**src/rtl/spmv_result_packer_if.sv**
```systemverilog
// Output stream of the SpMV result packer: one packed write-back word per beat,
// with a byte mask and an end-of-vector marker.
interface spmv_result_packer_if #(
    parameter int OUT_W = 512
);
    logic                 tvalid;
    logic                 tready;
    logic [OUT_W-1:0]     tdata;
    logic [OUT_W/8-1:0]   tkeep;
    logic                 tlast;

    modport master (
        output tvalid,
        output tdata,
        output tkeep,
        output tlast,
        input  tready
    );

    modport slave (
        input  tvalid,
        input  tdata,
        input  tkeep,
        input  tlast,
        output tready
    );
endinterface

```
**src/rtl/spmv_result_packer.sv**
```systemverilog
// Packs one result vector from the selected precision lane (double/single/half)
// into OUT_W-bit write-back words, masking and flagging the final partial word.
module spmv_result_packer #(
    parameter int OUT_W = 512,
    parameter int LEN_W = 32
) (
    input  logic                clk,
    input  logic                rst,
    input  logic [1:0]          Ctrl_sig,
    input  logic                start,
    input  logic [LEN_W-1:0]    len,
    output logic                busy,
    output logic                done,
    input  logic                in_double_valid,
    output logic                in_double_ready,
    input  logic [63:0]         in_double_data,
    input  logic                in_single_valid,
    output logic                in_single_ready,
    input  logic [31:0]         in_single_data,
    input  logic                in_half_valid,
    output logic                in_half_ready,
    input  logic [15:0]         in_half_data,
    spmv_result_packer_if.master m_axis
);

    localparam int KEEP_W    = OUT_W / 8;
    localparam int LANES_D   = OUT_W / 64;
    localparam int LANES_S   = OUT_W / 32;
    localparam int LANES_H   = OUT_W / 16;
    localparam int IDX_W     = (LANES_H > 1) ? $clog2(LANES_H) : 1;
    localparam int OFF_W     = $clog2(OUT_W);

    typedef enum logic [1:0] {
        ST_IDLE  = 2'd0,
        ST_FILL  = 2'd1,
        ST_DRAIN = 2'd2
    } state_t;

    typedef enum logic [1:0] {
        MODE_HALF   = 2'd0,
        MODE_SINGLE = 2'd1,
        MODE_DOUBLE = 2'd2
    } mode_t;

    // Ctrl_sig encoding 3 is deliberately folded onto double precision.
    function automatic mode_t decode_mode(input logic [1:0] ctrl);
        mode_t m;
        case (ctrl)
            2'd0:    m = MODE_HALF;
            2'd1:    m = MODE_SINGLE;
            default: m = MODE_DOUBLE;
        endcase
        return m;
    endfunction

    function automatic logic [KEEP_W-1:0] keep_mask(input mode_t mode, input logic [IDX_W:0] filled);
        logic [KEEP_W-1:0] mask;
        logic [1:0]        sh;
        mask = '0;
        case (mode)
            MODE_HALF:   sh = 2'd1;
            MODE_SINGLE: sh = 2'd2;
            default:     sh = 2'd3;
        endcase
        for (int b = 0; b < KEEP_W; b++) begin
            mask[b] = ((b >> sh) < int'(filled));
        end
        return mask;
    endfunction

    state_t              state_r;
    mode_t               mode_r;
    logic [LEN_W-1:0]    elem_cnt_r;
    logic [IDX_W-1:0]    lane_idx_r;
    logic [OUT_W-1:0]    acc_r;
    logic                busy_r;
    logic                done_r;
    logic                tvalid_r;
    logic [OUT_W-1:0]    tdata_r;
    logic [KEEP_W-1:0]   tkeep_r;
    logic                tlast_r;

    logic                sel_valid_s;
    logic [OUT_W-1:0]    elem_s;
    logic [IDX_W-1:0]    lanes_m1_s;
    logic [OFF_W-1:0]    bit_off_s;
    logic                last_elem_s;
    logic                word_full_s;
    logic                complete_s;
    logic                out_free_s;
    logic                lane_ready_s;
    logic                accept_s;
    logic [OUT_W-1:0]    merged_s;
    logic [IDX_W:0]      filled_s;

    // Lane mux: select the active input lane, its element width and bit offset.
    always_comb begin
        sel_valid_s = 1'b0;
        elem_s      = '0;
        lanes_m1_s  = '0;
        bit_off_s   = '0;
        case (mode_r)
            MODE_HALF: begin
                sel_valid_s = in_half_valid;
                elem_s      = OUT_W'(in_half_data);
                lanes_m1_s  = IDX_W'(LANES_H - 1);
                bit_off_s   = OFF_W'(lane_idx_r) << 3'd4;
            end
            MODE_SINGLE: begin
                sel_valid_s = in_single_valid;
                elem_s      = OUT_W'(in_single_data);
                lanes_m1_s  = IDX_W'(LANES_S - 1);
                bit_off_s   = OFF_W'(lane_idx_r) << 3'd5;
            end
            default: begin
                sel_valid_s = in_double_valid;
                elem_s      = OUT_W'(in_double_data);
                lanes_m1_s  = IDX_W'(LANES_D - 1);
                bit_off_s   = OFF_W'(lane_idx_r) << 3'd6;
            end
        endcase
    end

    // A word-completing element may only enter when the output register can take the word.
    assign last_elem_s  = (elem_cnt_r == LEN_W'(1));
    assign word_full_s  = (lane_idx_r == lanes_m1_s);
    assign complete_s   = last_elem_s || word_full_s;
    assign out_free_s   = !tvalid_r || m_axis.tready;
    assign lane_ready_s = (state_r == ST_FILL) && (!complete_s || out_free_s);
    assign accept_s     = lane_ready_s && sel_valid_s;
    assign merged_s     = acc_r | (elem_s << bit_off_s);
    assign filled_s     = {1'b0, lane_idx_r} + (IDX_W+1)'(1);

    assign in_double_ready = lane_ready_s && (mode_r == MODE_DOUBLE);
    assign in_single_ready = lane_ready_s && (mode_r == MODE_SINGLE);
    assign in_half_ready   = lane_ready_s && (mode_r == MODE_HALF);

    assign busy          = busy_r;
    assign done          = done_r;
    assign m_axis.tvalid = tvalid_r;
    assign m_axis.tdata  = tdata_r;
    assign m_axis.tkeep  = tkeep_r;
    assign m_axis.tlast  = tlast_r;

    // Control FSM, accumulation register, counters and output register.
    always_ff @(posedge clk) begin
        if (rst) begin
            state_r    <= ST_IDLE;
            mode_r     <= MODE_HALF;
            elem_cnt_r <= '0;
            lane_idx_r <= '0;
            acc_r      <= '0;
            busy_r     <= 1'b0;
            done_r     <= 1'b0;
            tvalid_r   <= 1'b0;
            tdata_r    <= '0;
            tkeep_r    <= '0;
            tlast_r    <= 1'b0;
        end else begin
            done_r <= 1'b0;
            if (tvalid_r && m_axis.tready) begin
                tvalid_r <= 1'b0;
            end
            case (state_r)
                ST_IDLE: begin
                    if (start) begin
                        if (len == '0) begin
                            done_r <= 1'b1;
                        end else begin
                            mode_r     <= decode_mode(Ctrl_sig);
                            elem_cnt_r <= len;
                            lane_idx_r <= '0;
                            acc_r      <= '0;
                            busy_r     <= 1'b1;
                            state_r    <= ST_FILL;
                        end
                    end
                end
                ST_FILL: begin
                    if (accept_s) begin
                        if (elem_cnt_r != '0) begin
                            elem_cnt_r <= elem_cnt_r - LEN_W'(1);
                        end
                        if (complete_s) begin
                            // Unfilled lanes are already zero because acc_r is cleared per word.
                            tvalid_r   <= 1'b1;
                            tdata_r    <= merged_s;
                            tkeep_r    <= keep_mask(mode_r, filled_s);
                            tlast_r    <= last_elem_s;
                            acc_r      <= '0;
                            lane_idx_r <= '0;
                            if (last_elem_s) begin
                                state_r <= ST_DRAIN;
                            end
                        end else begin
                            acc_r      <= merged_s;
                            lane_idx_r <= lane_idx_r + IDX_W'(1);
                        end
                    end
                end
                ST_DRAIN: begin
                    if (tvalid_r && m_axis.tready) begin
                        done_r  <= 1'b1;
                        busy_r  <= 1'b0;
                        state_r <= ST_IDLE;
                    end
                end
                default: begin
                    busy_r  <= 1'b0;
                    state_r <= ST_IDLE;
                end
            endcase
        end
    end

endmodule

```
**src/flat_wrapper.sv**
```systemverilog
// flat-port wrapper written by rule: the top's interface ports become plain ports
module spmv_result_packer_flat 
#(
    parameter int OUT_W = 512,
    parameter int LEN_W = 32
)
  (clk, rst, Ctrl_sig, start, len, busy, done, in_double_valid, in_double_ready, in_double_data, in_single_valid, in_single_ready, in_single_data, in_half_valid, in_half_ready, in_half_data, m_axis_tvalid, m_axis_tdata, m_axis_tkeep, m_axis_tlast, m_axis_tready);
  spmv_result_packer_if #(.OUT_W(OUT_W)) m_axis_i ();
  input  logic clk;
  input  logic rst;
  input  logic [1:0] Ctrl_sig;
  input  logic start;
  input  logic [LEN_W-1:0] len;
  output logic busy;
  output logic done;
  input  logic in_double_valid;
  output logic in_double_ready;
  input  logic [63:0] in_double_data;
  input  logic in_single_valid;
  output logic in_single_ready;
  input  logic [31:0] in_single_data;
  input  logic in_half_valid;
  output logic in_half_ready;
  input  logic [15:0] in_half_data;
  output wire logic [$bits(m_axis_i.tvalid)-1:0] m_axis_tvalid;
  output wire logic [$bits(m_axis_i.tdata)-1:0] m_axis_tdata;
  output wire logic [$bits(m_axis_i.tkeep)-1:0] m_axis_tkeep;
  output wire logic [$bits(m_axis_i.tlast)-1:0] m_axis_tlast;
  input wire logic [$bits(m_axis_i.tready)-1:0] m_axis_tready;
  assign m_axis_tvalid = m_axis_i.tvalid;
  assign m_axis_tdata = m_axis_i.tdata;
  assign m_axis_tkeep = m_axis_i.tkeep;
  assign m_axis_tlast = m_axis_i.tlast;
  assign m_axis_i.tready = m_axis_tready;
  spmv_result_packer #(.OUT_W(OUT_W), .LEN_W(LEN_W)) u_core (.clk(clk), .rst(rst), .Ctrl_sig(Ctrl_sig), .start(start), .len(len), .busy(busy), .done(done), .in_double_valid(in_double_valid), .in_double_ready(in_double_ready), .in_double_data(in_double_data), .in_single_valid(in_single_valid), .in_single_ready(in_single_ready), .in_single_data(in_single_data), .in_half_valid(in_half_valid), .in_half_ready(in_half_ready), .in_half_data(in_half_data), .m_axis(m_axis_i));
endmodule
```
**config.mk**
```make
export PLATFORM = ihp-sg13g2
export DESIGN_NAME = spmv_result_packer_flat
export DESIGN_NICKNAME = d
export VERILOG_FILES = /design/src/rtl/spmv_result_packer_if.sv /design/src/rtl/spmv_result_packer.sv /design/src/flat_wrapper.sv
export SDC_FILE = /design/constraint.sdc
export NUM_CORES = 2
export LEC_CHECK = 0
export BUFFER_PORTS_ARGS = -buffer_cell sg13g2_buf_1
export CAP_MARGIN = 0
export CORE_AREA = 17 17 483 486
export CTS_BUF_LIST = sg13g2_buf_16
export CTS_CLUSTER_DIAMETER = 200
export DETAILED_ROUTE_END_ITERATION = 8
export DIE_AREA = 0 0 500 503
export PLACE_DENSITY = 0.69
export SLEW_MARGIN = 10
export SYNTH_ARGS = -nofsm -noshare
export SYNTH_HDL_FRONTEND = slang
export SYNTH_SLANG_ARGS = --single-unit
```
**constraint.sdc**
```tcl
create_clock -name clk -period 1.9 [get_ports clk]
set_input_delay 0.285 -clock clk [delete_from_list [all_inputs] [get_ports clk]]
set_output_delay 0.285 -clock clk [all_outputs]
set_load 0.03 [all_outputs]
```
* Yosys cells after proc, flatten, opt, wreduce, memory -nomap -nowiden *
Index checks and enable logic that the tools add are counted.

operators by class
  reductions and logical operators = 23
  bitwise gates (word level) = 3
  magnitude comparators = 64
  eq/ne operators = 14
  add/subtract/negate cells = 3
  shift-type cells = 65
  muxes and demuxes = 44

operators with widths
  operator                                                count
  less-than comparator 32 x 7 -> 1 bit                    64
  two-way mux 512 bit                                     4
  one-hot mux 512 bit (2 select lines)                    1
  >> shifter 6 x 2 -> 32 bit (first input constant)       32
  bitwise OR 512 bit                                      1
  left shift 64 x 9 -> 512 bit                            1
  >> shifter 5 x 2 -> 32 bit (first input constant)       16
  >> shifter 4 x 2 -> 32 bit (first input constant)       8
  two-way mux 32 bit                                      4
  one-hot mux 64 bit (2 select lines)                     1
  >> shifter 3 x 2 -> 32 bit (first input constant)       4
  one-hot mux 32 bit (2 select lines)                     1
  >> shifter 1 x 2 -> 32 bit (first input constant)       2
  >> shifter 2 x 2 -> 32 bit (first input constant)       2
  == test 32 x 1 -> 1 bit (second input constant)         1
  zero test 32 bit                                        1
  nonzero test 32 bit                                     1
  subtractor 32 x 1 -> 32 bit (second input constant)     1
  two-way mux 2 bit                                       10
  two-way mux 5 bit                                       4
  one-hot mux 5 bit (2 select lines)                      2
  one-hot mux 9 bit (2 select lines)                      1
  two-way mux 1 bit                                       10
  inequality test 2 x 1 -> 1 bit (second input constant)  4
  20 further kinds                                        40

word-level totals
  output and inout port bits = 583
  register bits = 1133
  input port bits = 153
  word-level logic and storage cells = 227

* Longest topological paths before layout *
  word-level depth = 13
  depth in mapped cells = 16
  depth with buffers taken out = 7

* Least setup slack after synthesis *
No wires, ideal clock.

  path type = flip-flop to flip-flop
  start = reg u_core.elem_cnt_r[19]
  end = reg u_core.acc_r[390]
  period minus slack after synthesis = 1.853 ns
  buffers on the path = 9
  arrival = 1.734 ns
  cell stages (with the launch flop) = 17
  data required time = 1.781 ns
  library setup time = 0.119 ns
  path slack = 0.047 ns
  path through = dfrbpq_1 > buf_4 > or3_1 > buf_1 > or4_1 > buf_1 > nor4_2 > buf_4 > or2_1 > o21ai_1 > buf_2 > and2_1 > buf_8 > buf_16 > buf_16 > buf_16 > a21o_1

between the ends
  word-level cells in the longest chain between the ends = 8
  elaborated cells between the ends (all ways) = 11
  classes of those cells = eq/ne: 2; mux: 3; reduce/logical: 6

ends and longest elaborated chain
  item                                      line                       text
  start, declared                           spmv_result_packer.sv:73   logic [LEN_W-1:0] elem_cnt_r;
  start signal, assigned                    spmv_result_packer.sv:171  elem_cnt_r <= len;
  start signal, assigned                    spmv_result_packer.sv:182  elem_cnt_r <= elem_cnt_r - LEN_W'(1);
  == test 32 x 1 -> 1 bit *                 spmv_result_packer.sv:125  assign last_elem_s = (elem_cnt_r == LEN_W'(1));
  logical OR 1 bit *                        spmv_result_packer.sv:127  assign complete_s = last_elem_s || word_full_s;
  zero test 1 bit                           spmv_result_packer.sv:129  assign lane_ready_s = (state_r == ST_FILL) && (!complete_s || out_free_s);
  logical OR 1 bit                          spmv_result_packer.sv:129
  logical AND 1 bit                         spmv_result_packer.sv:129
  logical AND 1 bit                         spmv_result_packer.sv:130  assign accept_s = lane_ready_s && sel_valid_s;
  inequality test 2 x 1 -> 1 bit (no line)  -
  AND reduction 4 bit (no line)             -
  end signal, assigned                      spmv_result_packer.sv:196  acc_r <= merged_s;
  end, declared                             spmv_result_packer.sv:75   logic [OUT_W-1:0] acc_r;

Every way passes the cells marked *; elsewhere a longest branch is shown, timed or not. The select of a mux whose other input is x is not followed.
A chain may end at the register's enable or synchronous reset.

* Final worst setup path *
  start = reg u_core.elem_cnt_r[17]
  end = reg u_core.tdata_r[332] (netlist: u_core.m_axis.tdata[332])

between the ends
  word-level cells in the longest chain between the ends = 7

ends and longest elaborated chain
  item                             line                       text
  == test 32 x 1 -> 1 bit *        spmv_result_packer.sv:125
  logical OR 1 bit *               spmv_result_packer.sv:127
  zero test 1 bit                  spmv_result_packer.sv:129
  logical OR 1 bit                 spmv_result_packer.sv:129
  logical AND 1 bit                spmv_result_packer.sv:129
  logical AND 1 bit                spmv_result_packer.sv:130
  AND reduction 3 bit (no line) *  -
  end signal, assigned             spmv_result_packer.sv:187  tdata_r <= merged_s;
  end, declared                    spmv_result_packer.sv:79   logic [OUT_W-1:0] tdata_r;

Every way passes the cells marked *; elsewhere a longest branch is shown, timed or not.

==> summary.md <==
| Metric | Value |
|---|---|
| Result of the run | complete, but fails checks |
| Violated checks | fanout limit, setup timing |
| DRT iter0 DRCs | 3089 |
| Hold_buf cts | 0 |
| Endpoints failing setup | 1076 |
| Tap cell count | 0 |
| Library cells used by synthesis | 34 |
| Actual slew at the worst max-slew pin | 0.3843 ns |
| Time the worst path needs with I/O delays and setup | 2.145 ns |
| Port Buffers | 735 |
| Number of design rule violations left after detail routing | 0 |
| Period Utilization, post-route | 112.9% |
| Cell area power density | 447.0 mW/mm2 |
| H-tree lvl count | 5 |
| Die area | 0.2515 mm2 |
| Synthesized area divided by synthesized cell count | 16.80 um2 |
| TritonCTS clock tree | built |
| Number of flip-flops and latches in the synthesized netlist | 1101 |
| Effective utilization at floorplan | between 40% and 50% |
| Number of buffers created by CTS | 187 |
| Static power due to leakage | around 6.4 uW |
| Setup slack after layout | -0.2454 ns |
| Number of sinks handled by clock tree synthesis | about 1.1k |
| Worst Setup Start Kind | flip-flop |
| Last weighted congestion value of the routability-driven placer | ~0.57 |
| Site row count | 123 |
| Via count | 47.36k |
| Sort of element at the end of the critical path | flip-flop |
| Final setup skew | 0.01987 ns |
| Vias per std cell | 5.736 |
| First-pass GRT wire length | 381.0 mm |
| Pin count of the biggest net entering global routing | 17 |
| Max-slew violation count | 0 |
| Routed length on Metal3 | about 130 mm |
| Remaining antenna violation count | 0 |
| Layout cell share with drive strength beyond 1 | 10.67% |
| Data required time of the worst path | 2.20 ns |
| Critical path class | flip-flop to flip-flop |
| Number of instances in the synthesized netlist | 5774 |
| Average detailed-routed wire length per instance | approximately 32 um |
| Clock edge transition at the registers on the reported setup and hold paths | approximately 0.020 ns |
| Boundary pin count | 736 |
| Worst min path class | input pin to flip-flop |
| Detailed-placement wirelength estimate | 212.7 mm |
| Final hold slack | 0.1234 ns |
| Slack of the worst reg-to-reg path | -0.25 ns |
| Initial antenna violation count | 6 |
| Number of maximum-capacitance violations | 0 |
| CP max FO | 8 |
| Relative max-transition margin | 84.67% |
| Cell accounting for the most synthesized area | dfrbpq_1 |
| Y dimension of the die | 503 um |
| Area fraction of the dominant cell type after synthesis | 55.59% |
| Metal4 WL | 9.711 mm |
| Skew-Pair Late Insertion Delay | 0.43 ns |
| RSZ-0062 raised after global routing | yes |
| Number of cells in the design after placement | 8015 |
| Commonest non-fill, non-tap cells in the layout | buf_1 (1223), tiehi (1101), dfrbpq_1 (1098) |
| Initial DRT Pass Iterations | 5 |
| Commonest non-fill, non-tap cell in the layout | buf_1 |
| Routed length on Metal2 | 129.6 mm |
| Syn. warnings | 1 |
| Hold Violations, Final | 0 |
| Share of the core filled with cells in the final layout | 58.95% |
| Global-route usage over all layers | about an eighth |
| Via count of the first global-routing pass | 48.05k |
| Arrival time reported for the critical path endpoint | 2.44 ns |
| Worst IR Drop VDD | 11.37 mV |
| Diodes inserted | 0 |
| Area growth from synthesis to final layout | 31.51% |
| Die width | 500 um |
| Overflow left after global routing | 0 |
| Clk Tree Root Cell | buf_16 |
| Final WL | 265.3 mm |
| Placed instance area | roughly 0.12 mm2 |
| Post-synthesis instance area | between 0.09 and 0.1 mm2 |
| Total chip power | 57040 uW |
| Register area share after synthesis | between 50% and 60% |
| Pins over their fanout limit | 1 |
| Top cells by area, synth | dfrbpq_1 (56%), a21o_1 (6.7%), o21ai_1 (6.2%) |
| Final std cells w/o fill | 8258 |
| Total core area | roughly 0.22 mm2 |
| Final nets | ~8.4k |
| F_max | 466.1 MHz |
| Post-Layout Inst Area | 0.1276 mm2 |
| Buffer levels on the longest clock path | 4 |
-- kinds of logic after synthesis --
family,Yosys count,share of synthesized area (%)
muxes,7,0.1309
other,1,0.007480
xor gates and xnor gates,5,0.07480
AOI/OAI and AO/OA,1855,19.39
and+or+nand+nor,2073,17.34
buffers and inverters,732,7.467
DFF,1101,55.59
-- metrics by stage --
stage / setup slack, ns / TNS [ns]
after floorplan: 0.04696 / 0
after global placement: -0.2031 / -86.08
after detailed placement: -0.4912 / -96.14
after CTS: -0.2670 / -119.78
after global routing: -0.3869 / -294.37
final: -0.2454 / -141.88
-- critical path, stage by stage, from the launching register on --
cell      delay [ns]
dfrbpq_2        0.18
or4_1           0.22
or4_1           0.22
nor4_2          0.14
buf_2           0.11
buf_1           0.09
buf_1           0.09
o21ai_1         0.10
buf_1           0.09
buf_1           0.06
buf_1           0.08
buf_8           0.10
buf_4           0.08
buf_8           0.08
buf_4           0.09
buf_4           0.08
o21ai_1         0.09
and2_1          0.10
-- synthesized netlist by cell type, drive strengths merged --
| cell type | count |
|---|---|
| a21oi | 631 |
| o21ai | 665 |
| and3 | 2 |
| xnor2 | 4 |
| nand4 | 8 |
| mux2 | 7 |
| nor3 | 127 |
| nand3 | 57 |
| nand2 | 646 |
| nor2 | 551 |
| and2 | 526 |
| or2 | 15 |
| inv | 42 |
| or4 | 4 |
| nor4 | 21 |
| tiehi | 1 |
| a21o | 515 |
| xor2 | 1 |
| a22oi | 34 |
| nand2b | 57 |
| dfrbpq | 1101 |
| nand3b | 2 |
| and4 | 4 |
| or3 | 8 |
| buf | 690 |
| nor2b | 45 |
| a221oi | 10 |
-- report_power, final --
part           switching [uW]  total (uW)  internal (uW)
clock network            7480       22600          15100
logic                    1810        2890           1080
registers                43.3       31600          31500
-- final cells by class --
class	instances	area (um2)
clock buffers	197	8936
clock inverters	2	12.70
fillers	11220	88870
inverters	42	228.6
multi-input cells	3940	35950
flip-flops and latches	1101	53940
tie cells	1101	7991
repair buffers	1875	20540
-- final timing paths --
path	start	end	cells past startpoint
setup / recovery	u_core.elem_cnt_r[17]$_SDFFE_PP0P_	u_core.m_axis.tdata[332]$_SDFFE_PP0P_	17
hold / removal	Ctrl_sig[0]	u_core.mode_r[0]$_SDFFE_PP0P_	3
setup reg to reg	u_core.elem_cnt_r[17]$_SDFFE_PP0P_	u_core.m_axis.tdata[332]$_SDFFE_PP0P_	17
hold reg to reg	u_core.acc_r[23]$_SDFFE_PP0P_	u_core.m_axis.tdata[23]$_SDFFE_PP0P_	2
-- flip-flops by register name, indices dropped and copies added (netlist names) --
signal / flops
u_core.m_axis.tkeep: 32
u_core.elem_cnt_r: 32
u_core.busy: 1
u_core.m_axis.tdata: 512
u_core.lane_idx_r: 5
u_core.m_axis.tlast: 1
u_core.done: 1
u_core.m_axis.tvalid: 1
u_core.state_r: 2
u_core.mode_r: 2
u_core.acc_r: 512
-- timing repair --
item	CTS	global route
setup buffers	42	5
resized for setup	155	75
setup endpoints to repair	702	1098
hold endpoints to repair	0	0
pin swaps	60	65
-- per-layer routing --
layer	track usage [%]	share of wire, %
Metal2	30.48	49
Metal3	22.48	47
Metal4	0.4250	3.7
Metal5	0.06154	0.24
Power figures use the tool's default switching activity.
